This design was run with modified .lib files in place of the original ASAP7 PDK's. Gate delays, capacitances and power were changed (see the excerpt below), so these are not the results of the original ASAP7. The PDK's .lef, .gds and wire RC files are unchanged.

===== config.mk =====
export PLATFORM = asap7
export DESIGN_NAME = bram_port_arbiter
export DESIGN_NICKNAME = d
export VERILOG_FILES = /design/src/rtl/bram_port_arbiter.sv
export SDC_FILE = /design/constraint.sdc
export NUM_CORES = 1
export LEC_CHECK = 0
export ABC_CLOCK_PERIOD_IN_PS = 180
export BC_NLDM_LIB_FILES = /design/modified/asap7sc7p5t_AO_RVT_FF_nldm_211120.lib /design/modified/asap7sc7p5t_INVBUF_RVT_FF_nldm_220122.lib /design/modified/asap7sc7p5t_OA_RVT_FF_nldm_211120.lib /design/modified/asap7sc7p5t_SIMPLE_RVT_FF_nldm_211120.lib /design/modified/asap7sc7p5t_SEQ_RVT_FF_nldm_220123.lib
export CORE_ASPECT_RATIO = 1.4
export CORE_MARGIN = 3
export CORE_UTILIZATION = 58
export CORNER = BC
export DETAILED_ROUTE_END_ITERATION = 12
export DONT_BUFFER_PORTS = 1
export PLACE_DENSITY = 0.88
export SYNTH_ARGS = -nofsm -noshare
export SYNTH_HDL_FRONTEND = slang
export SYNTH_SLANG_ARGS = --single-unit

===== constraint.sdc =====
# times in ps, capacitances in fF
create_clock -name clk -period 180 [get_ports clk]
set_input_delay 27 -clock clk [delete_from_list [all_inputs] [get_ports clk]]
set_output_delay 27 -clock clk [all_outputs]
set_load 1 [all_outputs]

===== src/rtl/bram_port_arbiter.sv =====
// Two-master arbiter in front of a single-port BRAM with 1-cycle registered read.
// Port A (CPU) has fixed priority. Port B has a starvation guard and an optional
// lock that holds ownership for atomic multi-beat bursts.
module bram_port_arbiter #(
   parameter int unsigned ADDR_WIDTH   = 11,
   parameter int unsigned STARVE_LIMIT = 8
) (
   input  logic                  clk,
   input  logic                  rstn,
   // port A (high priority)
   input  logic                  a_req,
   input  logic                  a_we,
   input  logic [3:0]            a_wmask,
   input  logic [31:0]           a_wdata,
   input  logic [ADDR_WIDTH-1:0] a_addr,
   output logic                  a_gnt,
   output logic                  a_rvalid,
   output logic [31:0]           a_rdata,
   // port B (secondary master)
   input  logic                  b_req,
   input  logic                  b_we,
   input  logic [3:0]            b_wmask,
   input  logic [31:0]           b_wdata,
   input  logic [ADDR_WIDTH-1:0] b_addr,
   input  logic                  b_lock,
   output logic                  b_gnt,
   output logic                  b_rvalid,
   output logic [31:0]           b_rdata,
   // memory side
   output logic                  mem_write,
   output logic [3:0]            mem_wmask,
   output logic [31:0]           mem_wdata,
   output logic [ADDR_WIDTH-1:0] mem_addr,
   input  logic [31:0]           mem_rdata
);

   localparam int unsigned CNT_W = 8;

   typedef enum logic {
      ST_ARB   = 1'b0,
      ST_BLOCK = 1'b1
   } state_e;

   typedef enum logic [1:0] {
      OWN_NONE = 2'd0,
      OWN_A    = 2'd1,
      OWN_B    = 2'd2
   } owner_e;

   state_e           state_q, state_d;
   owner_e           rd_owner_q, rd_owner_d;
   logic [CNT_W-1:0] wait_cnt_q, wait_cnt_d;
   logic             run_q, run_d;
   logic             a_rvalid_q, a_rvalid_d;
   logic             b_rvalid_q, b_rvalid_d;
   logic             force_b;

   // Grant decision: fixed priority to A, overridden by B lock or B starvation
   always_comb begin
      a_gnt   = 1'b0;
      b_gnt   = 1'b0;
      force_b = (state_q == ST_ARB) && (wait_cnt_q == CNT_W'(STARVE_LIMIT));
      if (run_q) begin
         if ((state_q == ST_BLOCK) || force_b) begin
            b_gnt = b_req;
         end else begin
            a_gnt = a_req;
            b_gnt = b_req & ~a_req;
         end
      end
   end

   // Memory-side mux: the granted port drives the BRAM, otherwise an idle read of a_addr
   always_comb begin
      mem_write = 1'b0;
      mem_wmask = 4'b0000;
      mem_wdata = 32'h0;
      mem_addr  = a_addr;
      if (a_gnt) begin
         mem_write = a_we;
         mem_wmask = a_wmask;
         mem_wdata = a_wdata;
         mem_addr  = a_addr;
      end else if (b_gnt) begin
         mem_write = b_we;
         mem_wmask = b_wmask;
         mem_wdata = b_wdata;
         mem_addr  = b_addr;
      end
   end

   // Next-state: lock state, starvation counter and read-return ownership
   always_comb begin
      state_d    = state_q;
      wait_cnt_d = wait_cnt_q;
      rd_owner_d = OWN_NONE;
      run_d      = 1'b1;
      a_rvalid_d = a_gnt & ~a_we;
      b_rvalid_d = b_gnt & ~b_we;

      case (state_q)
         ST_ARB:   if (b_gnt && b_lock) state_d = ST_BLOCK;
         ST_BLOCK: if (!b_req || !b_lock) state_d = ST_ARB;
         default:  state_d = ST_ARB;
      endcase

      if (!b_req || b_gnt) begin
         wait_cnt_d = '0;
      end else if (wait_cnt_q < CNT_W'(STARVE_LIMIT)) begin
         wait_cnt_d = wait_cnt_q + CNT_W'(1);
      end

      if (a_rvalid_d) begin
         rd_owner_d = OWN_A;
      end else if (b_rvalid_d) begin
         rd_owner_d = OWN_B;
      end
   end

   // State registers; reset abandons any lock and drops pending read returns
   always_ff @(posedge clk or negedge rstn) begin
      if (!rstn) begin
         state_q    <= ST_ARB;
         wait_cnt_q <= '0;
         rd_owner_q <= OWN_NONE;
         run_q      <= 1'b0;
         a_rvalid_q <= 1'b0;
         b_rvalid_q <= 1'b0;
      end else begin
         state_q    <= state_d;
         wait_cnt_q <= wait_cnt_d;
         rd_owner_q <= rd_owner_d;
         run_q      <= run_d;
         a_rvalid_q <= a_rvalid_d;
         b_rvalid_q <= b_rvalid_d;
      end
   end

   // Read data is steered by the registered owner, never by the current grant
   assign a_rvalid = a_rvalid_q;
   assign b_rvalid = b_rvalid_q;
   assign a_rdata  = (rd_owner_q == OWN_A) ? mem_rdata : 32'h0;
   assign b_rdata  = (rd_owner_q == OWN_B) ? mem_rdata : 32'h0;

   // Grants are mutually exclusive
   a_b_gnt_exclusive : assert property (@(posedge clk) disable iff (!rstn) !(a_gnt && b_gnt));

endmodule


===== asap7_excerpts/config.mk =====
# Excerpt of asap7/config.mk
# The design's config.mk overrides what is set with ?=.
export DONT_USE_CELLS          = *x1p*_ASAP7* *xp*_ASAP7*
export DONT_USE_CELLS          += SDF* ICG*
export MIN_ROUTING_LAYER       ?= M2
export MIN_CLK_ROUTING_LAYER   ?= M4
export MAX_ROUTING_LAYER       ?= M7

===== asap7_excerpts/tech.lef =====
# Excerpt of asap7/lef/asap7_tech_1x_201209.lef
LAYER M1
  TYPE ROUTING ;
  DIRECTION VERTICAL ;
  PITCH 0.036 ;
  WIDTH 0.018 ;
END M1
LAYER M2
  TYPE ROUTING ;
  DIRECTION HORIZONTAL ;
  WIDTH 0.018 ;
  PITCH 0.045 0.036 ;
END M2
LAYER M3
  TYPE ROUTING ;
  DIRECTION VERTICAL ;
  PITCH 0.036 ;
  WIDTH 0.018 ;
END M3
LAYER M4
  TYPE ROUTING ;
  DIRECTION HORIZONTAL ;
  PITCH 0.048 ;
  WIDTH 0.024 ;
END M4
LAYER M5
  TYPE ROUTING ;
  DIRECTION VERTICAL ;
  PITCH 0.048 ;
  WIDTH 0.024 ;
END M5
LAYER M6
  TYPE ROUTING ;
  DIRECTION HORIZONTAL ;
  PITCH 0.064 ;
  WIDTH 0.032 ;
END M6
LAYER M7
  TYPE ROUTING ;
  DIRECTION VERTICAL ;
  PITCH 0.064 ;
  WIDTH 0.032 ;
  TYPE ROUTING ;
  DIRECTION VERTICAL ;
END M7
# Excerpt of asap7/lef/asap7sc7p5t_28_R_1x_220121a.lef
SITE asap7sc7p5t
  CLASS CORE ;
  SIZE 0.054 BY 0.270 ;
END asap7sc7p5t

===== asap7_excerpts/setRC.tcl =====
# Excerpt of asap7/setRC.tcl
# kohm/um and fF/um, for estimates until the routed wires are extracted.
set_layer_rc -layer M2 -resistance 4.62311E-02 -capacitance 1.84542E-01
set_layer_rc -layer M3 -resistance 3.63251E-02 -capacitance 1.53955E-01
set_layer_rc -layer M4 -resistance 2.03083E-02 -capacitance 1.89434E-01
set_layer_rc -layer M5 -resistance 1.93005E-02 -capacitance 1.71593E-01
set_layer_rc -layer M6 -resistance 1.18619E-02 -capacitance 1.76146E-01
set_layer_rc -layer M7 -resistance 1.25311E-02 -capacitance 1.47030E-01
set_wire_rc -signal -resistance 3.23151E-02 -capacitance 1.73323E-01
set_wire_rc -clock -resistance 5.13971E-02 -capacitance 1.44549E-01

===== asap7_excerpts/modified/cells.lib =====
/* modified .lib (not the original values) */
/* An excerpt, not the whole library; the values are the modified ones that the flow read. Cells:
   for some kinds of gate, the type with the most instances after synthesis. It also covers part of
   the worst setup path after layout. Some of that path's arcs have their delay table, with only the
   index points near the path's slews and loads. Where several tables fit an arc's edges, the
   slowest sets its delay; tables that set no delay on this path are left out. Further tables are
   examples, with their first few index points only. Units and nominal conditions, the same in each
   file, are given once. Other cells, attributes and tables are omitted. */
/* /design/modified/asap7sc7p5t_AO_RVT_FF_nldm_211120.lib (modified) */
library (asap7sc7p5t_AO_RVT_FF_nldm_211120) {
  delay_model : table_lookup;
  capacitive_load_unit (1,ff);
  leakage_power_unit : "1pW";
  time_unit : "1ps";
  voltage_unit : "1V";
  nom_voltage : 0.77;
  lu_table_template (delay_template_7x7_x1) {
    variable_1 : input_net_transition;
    variable_2 : total_output_net_capacitance;
  }
  power_lut_template (power_template_7x7_x1) {
    variable_1 : input_transition_time;
    variable_2 : total_output_net_capacitance;
  }
  cell (AO32x1_ASAP7_75t_R) {
    area : 0.11664;
    leakage_power () {
      value : 49.4401;
    }
    pin (Y) {
      direction : output;
      function : "(A1 * A2 * A3) + (B1 * B2)";
      max_capacitance : 46.08;
      timing () {
        related_pin : "B1";
        timing_sense : positive_unate;
        timing_type : combinational;
        when : "(A1 * A2 * !A3 * B2)";
        cell_fall (delay_template_7x7_x1) {
          index_1 ("5, 10, 20");
          index_2 ("1.44, 2.88, 5.76");
          values ( \
            "23.3245, 27.5209, 34.8888", \
            "24.6821, 28.8594, 36.2415", \
            "27.834, 32.0196, 39.3948" \
          );
        }
      }
      internal_power () {
        related_pin : "B2";
        when : "(!A1 * !A2 * !A3 * B1)";
        rise_power (power_template_7x7_x1) {
          index_1 ("5, 10, 20");
          index_2 ("0.72, 1.44, 2.88");
          values ( \
            "0.101499, 0.105192, 0.109382", \
            "0.0986107, 0.102045, 0.106203", \
            "0.0957856, 0.0970375, 0.101764" \
          );
        }
      }
    }
    pin (A1) {
      direction : input;
      capacitance : 0.483662;
      rise_capacitance : 0.479399;
      fall_capacitance : 0.483662;
    }
    pin (A2) {
      direction : input;
      capacitance : 0.408671;
      rise_capacitance : 0.408671;
      fall_capacitance : 0.405758;
    }
    pin (A3) {
      direction : input;
      capacitance : 0.45018;
      rise_capacitance : 0.45018;
      fall_capacitance : 0.447034;
    }
    pin (B1) {
      direction : input;
      capacitance : 0.422741;
      rise_capacitance : 0.422088;
      fall_capacitance : 0.422741;
    }
    pin (B2) {
      direction : input;
      capacitance : 0.385487;
      rise_capacitance : 0.385487;
      fall_capacitance : 0.381021;
    }
  }
}
/* /design/modified/asap7sc7p5t_INVBUF_RVT_FF_nldm_220122.lib (modified) */
library (asap7sc7p5t_INVBUF_RVT_FF_nldm_211120) {
  lu_table_template (delay_template_7x7_x1) {
    variable_1 : input_net_transition;
    variable_2 : total_output_net_capacitance;
  }
  cell (BUFx2_ASAP7_75t_R) {
    area : 0.0729;
    leakage_power () {
      value : 56.5361;
    }
    pin (Y) {
      direction : output;
      function : "A";
      max_capacitance : 92.16;
    }
    pin (A) {
      direction : input;
      capacitance : 0.519338;
      rise_capacitance : 0.519338;
      fall_capacitance : 0.519035;
    }
  }
  cell (BUFx6f_ASAP7_75t_R) {
    area : 0.1458;
    pin (Y) {
      direction : output;
      function : "A";
      max_capacitance : 184.32;
      timing () {
        related_pin : "A";
        timing_sense : positive_unate;
        timing_type : combinational;
        cell_fall (delay_template_7x7_x1) {
          index_1 ("20, 40, 80");
          index_2 ("5.76, 11.52");
          values ( \
            "15.1911, 17.4678", \
            "18.9756, 21.3578", \
            "24.304, 26.866" \
          );
        }
      }
    }
    pin (A) {
      direction : input;
      capacitance : 1.19984;
      rise_capacitance : 1.19984;
      fall_capacitance : 1.19666;
    }
  }
  cell (INVx1_ASAP7_75t_R) {
    area : 0.04374;
    leakage_power () {
      value : 27.0714;
    }
    pin (Y) {
      direction : output;
      function : "!A";
      max_capacitance : 46.08;
      timing () {
        related_pin : "A";
        timing_sense : negative_unate;
        timing_type : combinational;
        cell_rise (delay_template_7x7_x1) {
          index_1 ("5, 10, 20");
          index_2 ("0.72, 1.44, 2.88");
          values ( \
            "3.80956, 5.2581, 8.09456", \
            "4.89367, 6.49158, 9.31527", \
            "6.42789, 8.5504, 11.895" \
          );
        }
      }
    }
    pin (A) {
      direction : input;
      capacitance : 0.64953;
      rise_capacitance : 0.649494;
      fall_capacitance : 0.64953;
    }
  }
}
/* /design/modified/asap7sc7p5t_OA_RVT_FF_nldm_211120.lib (modified) */
library (asap7sc7p5t_OA_RVT_FF_nldm_211120) {
  lu_table_template (delay_template_7x7_x1) {
    variable_1 : input_net_transition;
    variable_2 : total_output_net_capacitance;
  }
  cell (OA211x2_ASAP7_75t_R) {
    area : 0.11664;
    leakage_power () {
      value : 68.1194;
    }
    pin (Y) {
      direction : output;
      function : "(A1 * B * C) + (A2 * B * C)";
      max_capacitance : 92.16;
      timing () {
        related_pin : "A1";
        timing_sense : positive_unate;
        timing_type : combinational;
        cell_rise (delay_template_7x7_x1) {
          index_1 ("5, 10, 20");
          index_2 ("1.44, 2.88, 5.76");
          values ( \
            "18.5846, 21.3538, 25.9273", \
            "19.9476, 22.6248, 27.2203", \
            "22.5716, 25.3139, 29.8921" \
          );
        }
      }
    }
    pin (A1) {
      direction : input;
      capacitance : 0.443756;
      rise_capacitance : 0.440044;
      fall_capacitance : 0.443756;
    }
    pin (A2) {
      direction : input;
      capacitance : 0.467744;
      rise_capacitance : 0.467455;
      fall_capacitance : 0.467744;
    }
    pin (B) {
      direction : input;
      capacitance : 0.358354;
      rise_capacitance : 0.358354;
      fall_capacitance : 0.352839;
    }
    pin (C) {
      direction : input;
      capacitance : 0.366754;
      rise_capacitance : 0.366754;
      fall_capacitance : 0.360096;
    }
  }
}
/* /design/modified/asap7sc7p5t_SIMPLE_RVT_FF_nldm_211120.lib (modified) */
library (asap7sc7p5t_SIMPLE_RVT_FF_nldm_250407) {
  lu_table_template (delay_template_7x7) {
    variable_1 : input_net_transition;
    variable_2 : total_output_net_capacitance;
  }
  power_lut_template (power_template_7x7) {
    variable_1 : input_transition_time;
    variable_2 : total_output_net_capacitance;
  }
  cell (AND3x1_ASAP7_75t_R) {
    area : 0.08748;
    cell_leakage_power : 50.941;
    leakage_power () {
      value : 50.941;
    }
    pin (Y) {
      direction : output;
      function : "(A * B * C)";
      max_capacitance : 46.08;
      internal_power () {
        related_pin : "C";
        rise_power (power_template_7x7) {
          index_1 ("5, 10, 20");
          index_2 ("0.72, 1.44, 2.88");
          values ( \
            "0.26073, 0.26781, 0.276355", \
            "0.253042, 0.260046, 0.268617", \
            "0.245909, 0.250491, 0.258126" \
          );
        }
      }
    }
    pin (A) {
      direction : input;
      capacitance : 0.476925;
      rise_capacitance : 0.476268;
      fall_capacitance : 0.476925;
    }
    pin (B) {
      direction : input;
      capacitance : 0.447086;
      rise_capacitance : 0.447086;
      fall_capacitance : 0.438931;
    }
    pin (C) {
      direction : input;
      capacitance : 0.471154;
      rise_capacitance : 0.471154;
      fall_capacitance : 0.462439;
    }
  }
  cell (AND4x2_ASAP7_75t_R) {
    area : 0.11664;
    pin (Y) {
      direction : output;
      function : "(A * B * C * D)";
      max_capacitance : 92.16;
      timing () {
        related_pin : "C";
        timing_sense : positive_unate;
        timing_type : combinational;
        cell_rise (delay_template_7x7) {
          index_1 ("5, 10, 20, 40");
          index_2 ("1.44, 2.88");
          values ( \
            "30.9181, 34.8113", \
            "31.8483, 35.7416", \
            "33.5726, 37.4626", \
            "36.6305, 40.6013" \
          );
        }
      }
    }
    pin (A) {
      direction : input;
      capacitance : 0.479499;
      rise_capacitance : 0.478711;
      fall_capacitance : 0.479499;
    }
    pin (B) {
      direction : input;
      capacitance : 0.447959;
      rise_capacitance : 0.447959;
      fall_capacitance : 0.439983;
    }
    pin (C) {
      direction : input;
      capacitance : 0.446298;
      rise_capacitance : 0.446298;
      fall_capacitance : 0.438064;
    }
    pin (D) {
      direction : input;
      capacitance : 0.459242;
      rise_capacitance : 0.459242;
      fall_capacitance : 0.450316;
    }
  }
  cell (AND5x2_ASAP7_75t_R) {
    area : 0.2916;
    pin (Y) {
      direction : output;
      function : "(A * B * C * D * E)";
      max_capacitance : 368.64;
      timing () {
        related_pin : "A";
        timing_sense : positive_unate;
        timing_type : combinational;
        cell_rise (delay_template_7x7) {
          index_1 ("10, 20");
          index_2 ("5.76, 11.52, 23.04");
          values ( \
            "35.9691, 46.7845, 66.0093", \
            "38.9367, 49.722, 68.9893" \
          );
        }
      }
    }
    pin (A) {
      direction : input;
      capacitance : 0.79324;
      rise_capacitance : 0.790794;
      fall_capacitance : 0.79324;
    }
    pin (B) {
      direction : input;
      capacitance : 0.758178;
      rise_capacitance : 0.758178;
      fall_capacitance : 0.735541;
    }
    pin (C) {
      direction : input;
      capacitance : 0.781385;
      rise_capacitance : 0.781385;
      fall_capacitance : 0.75855;
    }
    pin (D) {
      direction : input;
      capacitance : 0.757076;
      rise_capacitance : 0.757076;
      fall_capacitance : 0.731643;
    }
    pin (E) {
      direction : input;
      capacitance : 0.74852;
      rise_capacitance : 0.74852;
      fall_capacitance : 0.723059;
    }
  }
  cell (NAND2x1_ASAP7_75t_R) {
    area : 0.08748;
    cell_leakage_power : 77.4042;
    leakage_power () {
      value : 77.4042;
    }
    pin (Y) {
      direction : output;
      function : "(!A) + (!B)";
      max_capacitance : 46.08;
      timing () {
        related_pin : "A";
        timing_sense : negative_unate;
        timing_type : combinational;
        cell_rise (delay_template_7x7) {
          index_1 ("5, 10, 20");
          index_2 ("0.72, 1.44");
          values ( \
            "9.53858, 12.0014", \
            "11.5546, 14.0321", \
            "15.122, 18.0698" \
          );
        }
      }
    }
    pin (A) {
      direction : input;
      capacitance : 1.04661;
      rise_capacitance : 1.04661;
      fall_capacitance : 1.01395;
    }
    pin (B) {
      direction : input;
      capacitance : 1.04813;
      rise_capacitance : 1.04657;
      fall_capacitance : 1.04813;
    }
  }
  cell (NOR2x1_ASAP7_75t_R) {
    area : 0.08748;
    cell_leakage_power : 28.4412;
    leakage_power () {
      value : 28.4412;
    }
    pin (Y) {
      direction : output;
      function : "(!A * !B)";
      max_capacitance : 46.08;
    }
    pin (A) {
      direction : input;
      capacitance : 0.806186;
      rise_capacitance : 0.779035;
      fall_capacitance : 0.806186;
    }
    pin (B) {
      direction : input;
      capacitance : 0.817101;
      rise_capacitance : 0.817101;
      fall_capacitance : 0.81565;
    }
  }
  cell (NOR3x1_ASAP7_75t_R) {
    area : 0.16038;
    pin (Y) {
      direction : output;
      function : "(!A * !B * !C)";
      max_capacitance : 46.08;
      timing () {
        related_pin : "A";
        timing_sense : negative_unate;
        timing_type : combinational;
        cell_fall (delay_template_7x7) {
          index_1 ("20, 40");
          index_2 ("1.44, 2.88");
          values ( \
            "10.121, 13.456", \
            "12.8145, 17.1424" \
          );
        }
      }
    }
    pin (A) {
      direction : input;
      capacitance : 1.06207;
      rise_capacitance : 1.06207;
      fall_capacitance : 1.05858;
    }
    pin (B) {
      direction : input;
      capacitance : 1.0334;
      rise_capacitance : 0.996943;
      fall_capacitance : 1.0334;
    }
    pin (C) {
      direction : input;
      capacitance : 1.00433;
      rise_capacitance : 0.963902;
      fall_capacitance : 1.00433;
    }
  }
  cell (OR2x2_ASAP7_75t_R) {
    area : 0.08748;
    cell_leakage_power : 93.9831;
    leakage_power () {
      value : 93.9831;
    }
    pin (Y) {
      direction : output;
      function : "(A) + (B)";
      max_capacitance : 92.16;
      timing () {
        related_pin : "A";
        timing_sense : positive_unate;
        timing_type : combinational;
        cell_rise (delay_template_7x7) {
          index_1 ("5, 10");
          index_2 ("1.44, 2.88, 5.76");
          values ( \
            "13.141, 15.3079, 19.1278", \
            "14.5768, 16.7381, 20.5651" \
          );
        }
      }
    }
    pin (A) {
      direction : input;
      capacitance : 0.442072;
      rise_capacitance : 0.432363;
      fall_capacitance : 0.442072;
    }
    pin (B) {
      direction : input;
      capacitance : 0.440472;
      rise_capacitance : 0.440472;
      fall_capacitance : 0.440033;
    }
  }
  cell (TIEHIx1_ASAP7_75t_R) {
    area : 0.04374;
    cell_leakage_power : 0.484314;
    leakage_power () {
      value : 0.484314;
    }
    pin (H) {
      direction : output;
      function : "1";
    }
  }
  cell (XNOR2x2_ASAP7_75t_R) {
    area : 0.16038;
    cell_leakage_power : 140.472;
    leakage_power () {
      value : 140.472;
    }
    pin (Y) {
      direction : output;
      function : "(A * B) + (!A * !B)";
      max_capacitance : 92.16;
      timing () {
        related_pin : "A";
        timing_sense : non_unate;
        timing_type : combinational;
        cell_rise (delay_template_7x7) {
          index_1 ("5, 10");
          index_2 ("1.44, 2.88, 5.76");
          values ( \
            "17.0029, 18.8622, 22.2003", \
            "17.9504, 19.8141, 23.1488" \
          );
        }
      }
    }
    pin (A) {
      direction : input;
      capacitance : 1.04977;
      rise_capacitance : 1.04356;
      fall_capacitance : 1.04977;
    }
    pin (B) {
      direction : input;
      capacitance : 0.98391;
      rise_capacitance : 0.98391;
      fall_capacitance : 0.89067;
    }
  }
}
/* /design/modified/asap7sc7p5t_SEQ_RVT_FF_nldm_220123.lib (modified) */
library (asap7sc7p5t_SEQ_RVT_FF_nldm_220123) {
  lu_table_template (delay_template_7x7) {
    variable_1 : input_net_transition;
    variable_2 : total_output_net_capacitance;
  }
  power_lut_template (passive_power_template_7x1) {
    variable_1 : input_transition_time;
  }
  cell (DFFASRHQNx1_ASAP7_75t_R) {
    area : 0.37908;
    leakage_power () {
      value : 125.843;
    }
    pin (QN) {
      direction : output;
      function : "IQN";
      max_capacitance : 46.08;
      timing () {
        related_pin : "CLK";
        timing_sense : non_unate;
        timing_type : rising_edge;
        cell_rise (delay_template_7x7) {
          index_1 ("10, 20");
          index_2 ("1.44, 2.88");
          values ( \
            "31.0807, 35.3967", \
            "33.0848, 37.4004" \
          );
        }
      }
    }
    pin (CLK) {
      direction : input;
      capacitance : 0.533341;
      rise_capacitance : 0.533341;
      fall_capacitance : 0.533135;
      internal_power () {
        when : "(!D * !RESETN * !SETN * !QN)";
        rise_power (passive_power_template_7x1) {
          index_1 ("5, 10");
          values ( \
            "0.284325, 0.280211" \
          );
        }
      }
    }
    pin (D) {
      direction : input;
      capacitance : 0.660835;
      rise_capacitance : 0.660835;
      fall_capacitance : 0.657742;
    }
    pin (RESETN) {
      direction : input;
      capacitance : 0.851084;
      rise_capacitance : 0.851084;
      fall_capacitance : 0.848321;
    }
    pin (SETN) {
      direction : input;
      capacitance : 1.23433;
      rise_capacitance : 1.23184;
      fall_capacitance : 1.23433;
    }
    ff (IQN,IQNN) {
      clear : "!SETN";
      clocked_on : "CLK";
      next_state : "!D";
      preset : "!RESETN";
    }
  }
}

The following results are with the modified .lib, not the original.
== Cells and area after synthesis, for the excerpt's cell types ==
{| class="wikitable"
|+ Instances and area
! cell type !! number !! total area (sq um)
|-
| AND3x1 || 67 || 5.861
|-
| BUFx2 || 54 || 3.937
|-
| AO32x1 || 38 || 4.432
|-
| DFFASRHQNx1 || 12 || 4.549
|-
| OA211x2 || 11 || 1.283
|-
| INVx1 || 11 || 0.481
|-
| NOR2x1 || 7 || 0.612
|-
| BUFx6f || 4 || 0.583
|-
| NAND2x1 || 3 || 0.262
|-
| NOR3x1 || 2 || 0.321
|-
| XNOR2x2 || 2 || 0.321
|-
| AND5x2 || 1 || 0.292
|-
| AND4x2 || 1 || 0.117
|-
| OR2x2 || 1 || 0.087
|-
| TIEHIx1 || 1 || 0.044
|-
| other types (8) || 27 || 2.654
|-
| all cells || 242 || 25.836
|}

== Worst setup path after layout, arc by arc ==
With extracted wires. A load is pins plus wire; the timer also models wire resistance, so a delay can differ from the table's value at that load.

* Path kind: register to output
* Clock arrival at the launching flip-flop: 24.2 ps

{| class="wikitable"
|+ Arcs
! cell type !! timing arc !! edge in and out !! wire delay to the input (ps) !! input transition (ps) !! output load (fF) !! cell delay (ps) !! arrival at the output (ps)
|-
| DFFASRHQNx1 || CLK -> QN || rise -> rise || 0.0 || 13.4 || 1.50 || 31.9 || 56.2
|-
| AND4x2 || C -> Y || rise -> rise || 0.1 || 13.9 || 1.59 || 32.9 || 89.1
|-
| AND5x2 || A -> Y || rise -> rise || 0.1 || 14.6 || 3.51 || 33.0 || 122.2
|-
| NOR3x1 || A -> Y || rise -> fall || 0.2 || 21.4 || 2.67 || 13.1 || 135.6
|-
| BUFx6f || A -> Y || fall -> fall || 0.2 || 23.0 || 10.62 || 16.4 || 152.2
|-
| AO32x1 || B1 -> Y || fall -> fall || 2.7 || 14.7 || 2.12 || 28.0 || 182.9
|}

* Data arrival time: 183.2 ps
* Data required time: 153.0 ps
* Setup slack: -30.2 ps

The following results are with the modified .lib, not the original.
==> results.md <==
* Status: finished with violations
* Failing checks: negative setup slack
* Routed WL at 1400 um
* Largest stage delay, worst path at about 33 ps
* Pin count of the biggest net entering global routing at 37
* R2R Path End: b_rvalid$_DFF_PN0_
* Number of DRC markers in iteration 0 at 206
* Share of cells above drive strength 1 at 23.7%
* Worst r2r src: wait_cnt_q[5]$_DFFE_PN0P_
* Via density at approximately 9.1
* Pwr dens at 8350 nW/um^2
* Main combinational cell family by area after synthesis: simple AND/OR/NAND/NOR gates
* Worst path arrival time at 183 ps
* RSZ-0062 raised after global routing: true
* Worst skew pair latency at approximately 25 ps
* Startpoint Class: flop
* Clk slew on worst S/H paths at between 10 and 15 ps
* Reg2Reg Setup Slack at 8 ps
* Antenna viol nets, final at 0
* P&R area growth vs syn at -0.283%
* Total Neg Setup Slack at -1353 ps
* Synth Area per Inst at 0.107 um^2
* Final setup skew at 1.61 ps
* Routed len/inst at 5.09 um
* Number of remaining DRC errors at 0
* Synth unique cells at 23
* M3 Usage GRT at 12.7%
* Crit path kind: reg -> out
* Register area share after synthesis at 17.6%
* Pre-antenna DRT Iters at 4
* IO Count at 249
* GPL Wtd Cong at approximately 0.54
* Synth Register Bits at 12
* Synth Instances at between 200 and 250
* Crit path from: wait_cnt_q[5]$_DFFE_PN0P_
* Dpl ws at -1.94 ps
* Post-synthesis adder-cell area fraction at 0%
* Hold Crit Class: in -> async
* YS warnings at 1
* Final HPWL DP at 1250 um
* Xor and xnor area share after synthesis at 1.24%
* IO Port Bufs at 0
* Final min period at 210 ps
* CTS root buffer: BUFx2
* Fin worst setup slack at -30.2 ps
* Worst path required time at 153 ps
* Max-slew violation count at 0
* Clock buffer count from CTS at 3
* Slowest cell on the critical path: AND5x2
* Busiest metal layer after global routing: M4
* Critical path capture point type: primary output
* CTS tree: built
* Max FO, Critical Path at 20
* # diodes at 0
* Top post-synthesis cells by area: AND3x1, DFFASRHQNx1, AO32x1
* Nets at 354
* Compound-gate portion of the synthesized area at 27.6%
* Final Hold Vio Count at 0
* Total number of vias at approximately 2500
* Vias in the first global route at 2234
* Overall Global Routing Usage at 9.41%
* Initial Util at 60.9%
* Chip height at 13.9 um
* Least-Margin Pin Slew at 102 ps
* Period utilization at 117%
* Global Route M4 Usage at 13.8%
* Netlist Area Pre-Place at 25.8 um^2
* Non-Filler Instances at 275
* Core box area at 42.5 um^2
* Bufs on Longest Clock Path at 2
* Peak supply drop at 2.97 mV
* Die Wd at 11.6 um
* Inst Count DP at 261
* LEAKAGE at approximately 11 nW
* First-pass GRT wire length at about 1800 um
* CTS Sinks at 12
* Max Freq at 4760 MHz
* Grt total ovfl at 0
* Power after layout at 0.000215 W
* Slew headroom at 68.3%
* Cell Rows at 28
* R2r worst-path depth at 8
* Cell taking the most area after synthesis: AND3x1
* Final setup fails at 50
* Max-Cap Viols at 0
* Area of the die at 162 um^2
* Top-area cell type share of the netlist area at 22.7%
* Post-synthesis simple-gate area fraction at 30.3%
* Final instance area at 25.8 um^2
* Cells along the critical path: AND4x2, AND5x2, NOR3x1, BUFx6f, AO32x1
* GR M2 Demand/Resource at 11.5%
* H-Tree Depth at 1
* Area after DPL at 24.3 um^2
## cell families (layout without fill, tap and decap cells)
logic type / count (synthesis) / count (layout)
AOI/OAI and AO/OA: 64 / 64
xor gates and xnor gates: 2 / 2
buffers and inverters: 78 / 43
DFF: 12 / 12
other: 1 / 13
and+or+nand+nor: 85 / 85
## state kept, by name (all words and copies together) (netlist names)
name / cells
state_q: 1
wait_cnt_q: 8
b_rvalid: 1
rd_owner_q: 1
run_q: 1
## power breakdown
| part | total [W] | switching, W | internal [W] |
|---|---|---|---|
| clock | 0.0000495 | 0.0000312 | 0.0000183 |
| sequential | 0.0000589 | 0.00000281 | 0.0000561 |
| combinational | 0.000107 | 0.0000654 | 0.0000413 |
| total | 0.000215 | 0.0000993 | 0.000116 |
## stage by stage
step	util [%]	hold slack (ps)
CTS	60.1	6.23
global placement	57.1	15.1
global route	60.7	5.74
detailed placement	57.1	15.2
floorplan	-	14.5
finish	60.7	5.36
## synthesized netlist by cell type
| cell | n |
|---|---|
| AND3x1 | 67 |
| BUFx2 | 54 |
| AO32x1 | 38 |
| DFFASRHQNx1 | 12 |
| AO21x1 | 11 |
| INVx1 | 11 |
| OA211x2 | 11 |
| BUFx3 | 8 |
| NOR2x1 | 7 |
| BUFx6f | 4 |
| NAND2x1 | 3 |
| AND2x2 | 2 |
| AOI21x1 | 2 |
| NOR3x1 | 2 |
| XNOR2x2 | 2 |
| AND4x1 | 1 |
| AND4x2 | 1 |
| AND5x2 | 1 |
| BUFx12f | 1 |
| OA21x2 | 1 |
| OAI21x1 | 1 |
| OR2x2 | 1 |
| TIEHIx1 | 1 |
## worst max path at each step
stage	cells past startpoint	slack, ps	endpoint
after CTS	5	-28	mem_wdata[0]
after global routing	5	-34	mem_wmask[3]
after detailed placement	6	-2	mem_addr[1]
after global placement	6	-0.06	mem_addr[0]
after floorplan	7	-15	mem_wdata[26]
final	5	-30	mem_wdata[9]
## per-layer routing
| metal | wire length [um] | vias up |
|---|---|---|
| M5 | 296 | 0 |
| M2 | 263 | 1176 |
| M1 | - | 815 |
| M4 | 408 | 152 |
| M6 | 0 | 0 |
| M7 | 0 | - |
| M3 | 433 | 368 |
## worst max-delay path, delay by kind of cell, from the launching register on
family / cells / cell delay (ps)
flip-flops: 1 / 32
buffers and inverters: 1 / 16
AND/OR/NAND/NOR: 3 / 79
AO/OA/AOI/OAI: 1 / 28
## layout by cell type (no fill, tap or decap), drive strengths merged, types with 2 or more instances in the layout
master,synthesis,final
AND4,2,2
BUF,67,32
OA211,11,11
NOR2,7,7
TIEHI,1,13
INV,11,11
AO21,11,11
AOI21,2,2
DFFASRHQN,12,12
NOR3,2,2
XNOR2,2,2
AO32,38,38
AND3,67,67
NAND2,3,3
AND2,2,2
## what timing repair did
action / in CTS / in global routing
hold buffers: 2 / 0
hold endpoints to repair: 13 / 0
setup buffers: 4 / 2
cloned: 3 / 0
resized for setup: 10 / 2
setup endpoints to repair: 50 / 50
pin swaps: 9 / 4
## layout make-up
cell class,count,area (um^2)
Fill cell,239,16.7
Multi-Input combinational cell,151,15.3
Sequential cell,12,4.55
Timing Repair Buffer,29,3.00
Tap cell,56,1.63
Tie cell,13,0.569
Inverter,11,0.510
Clock buffer,3,0.219
Note: power is estimated with default switching activity, not from simulation.
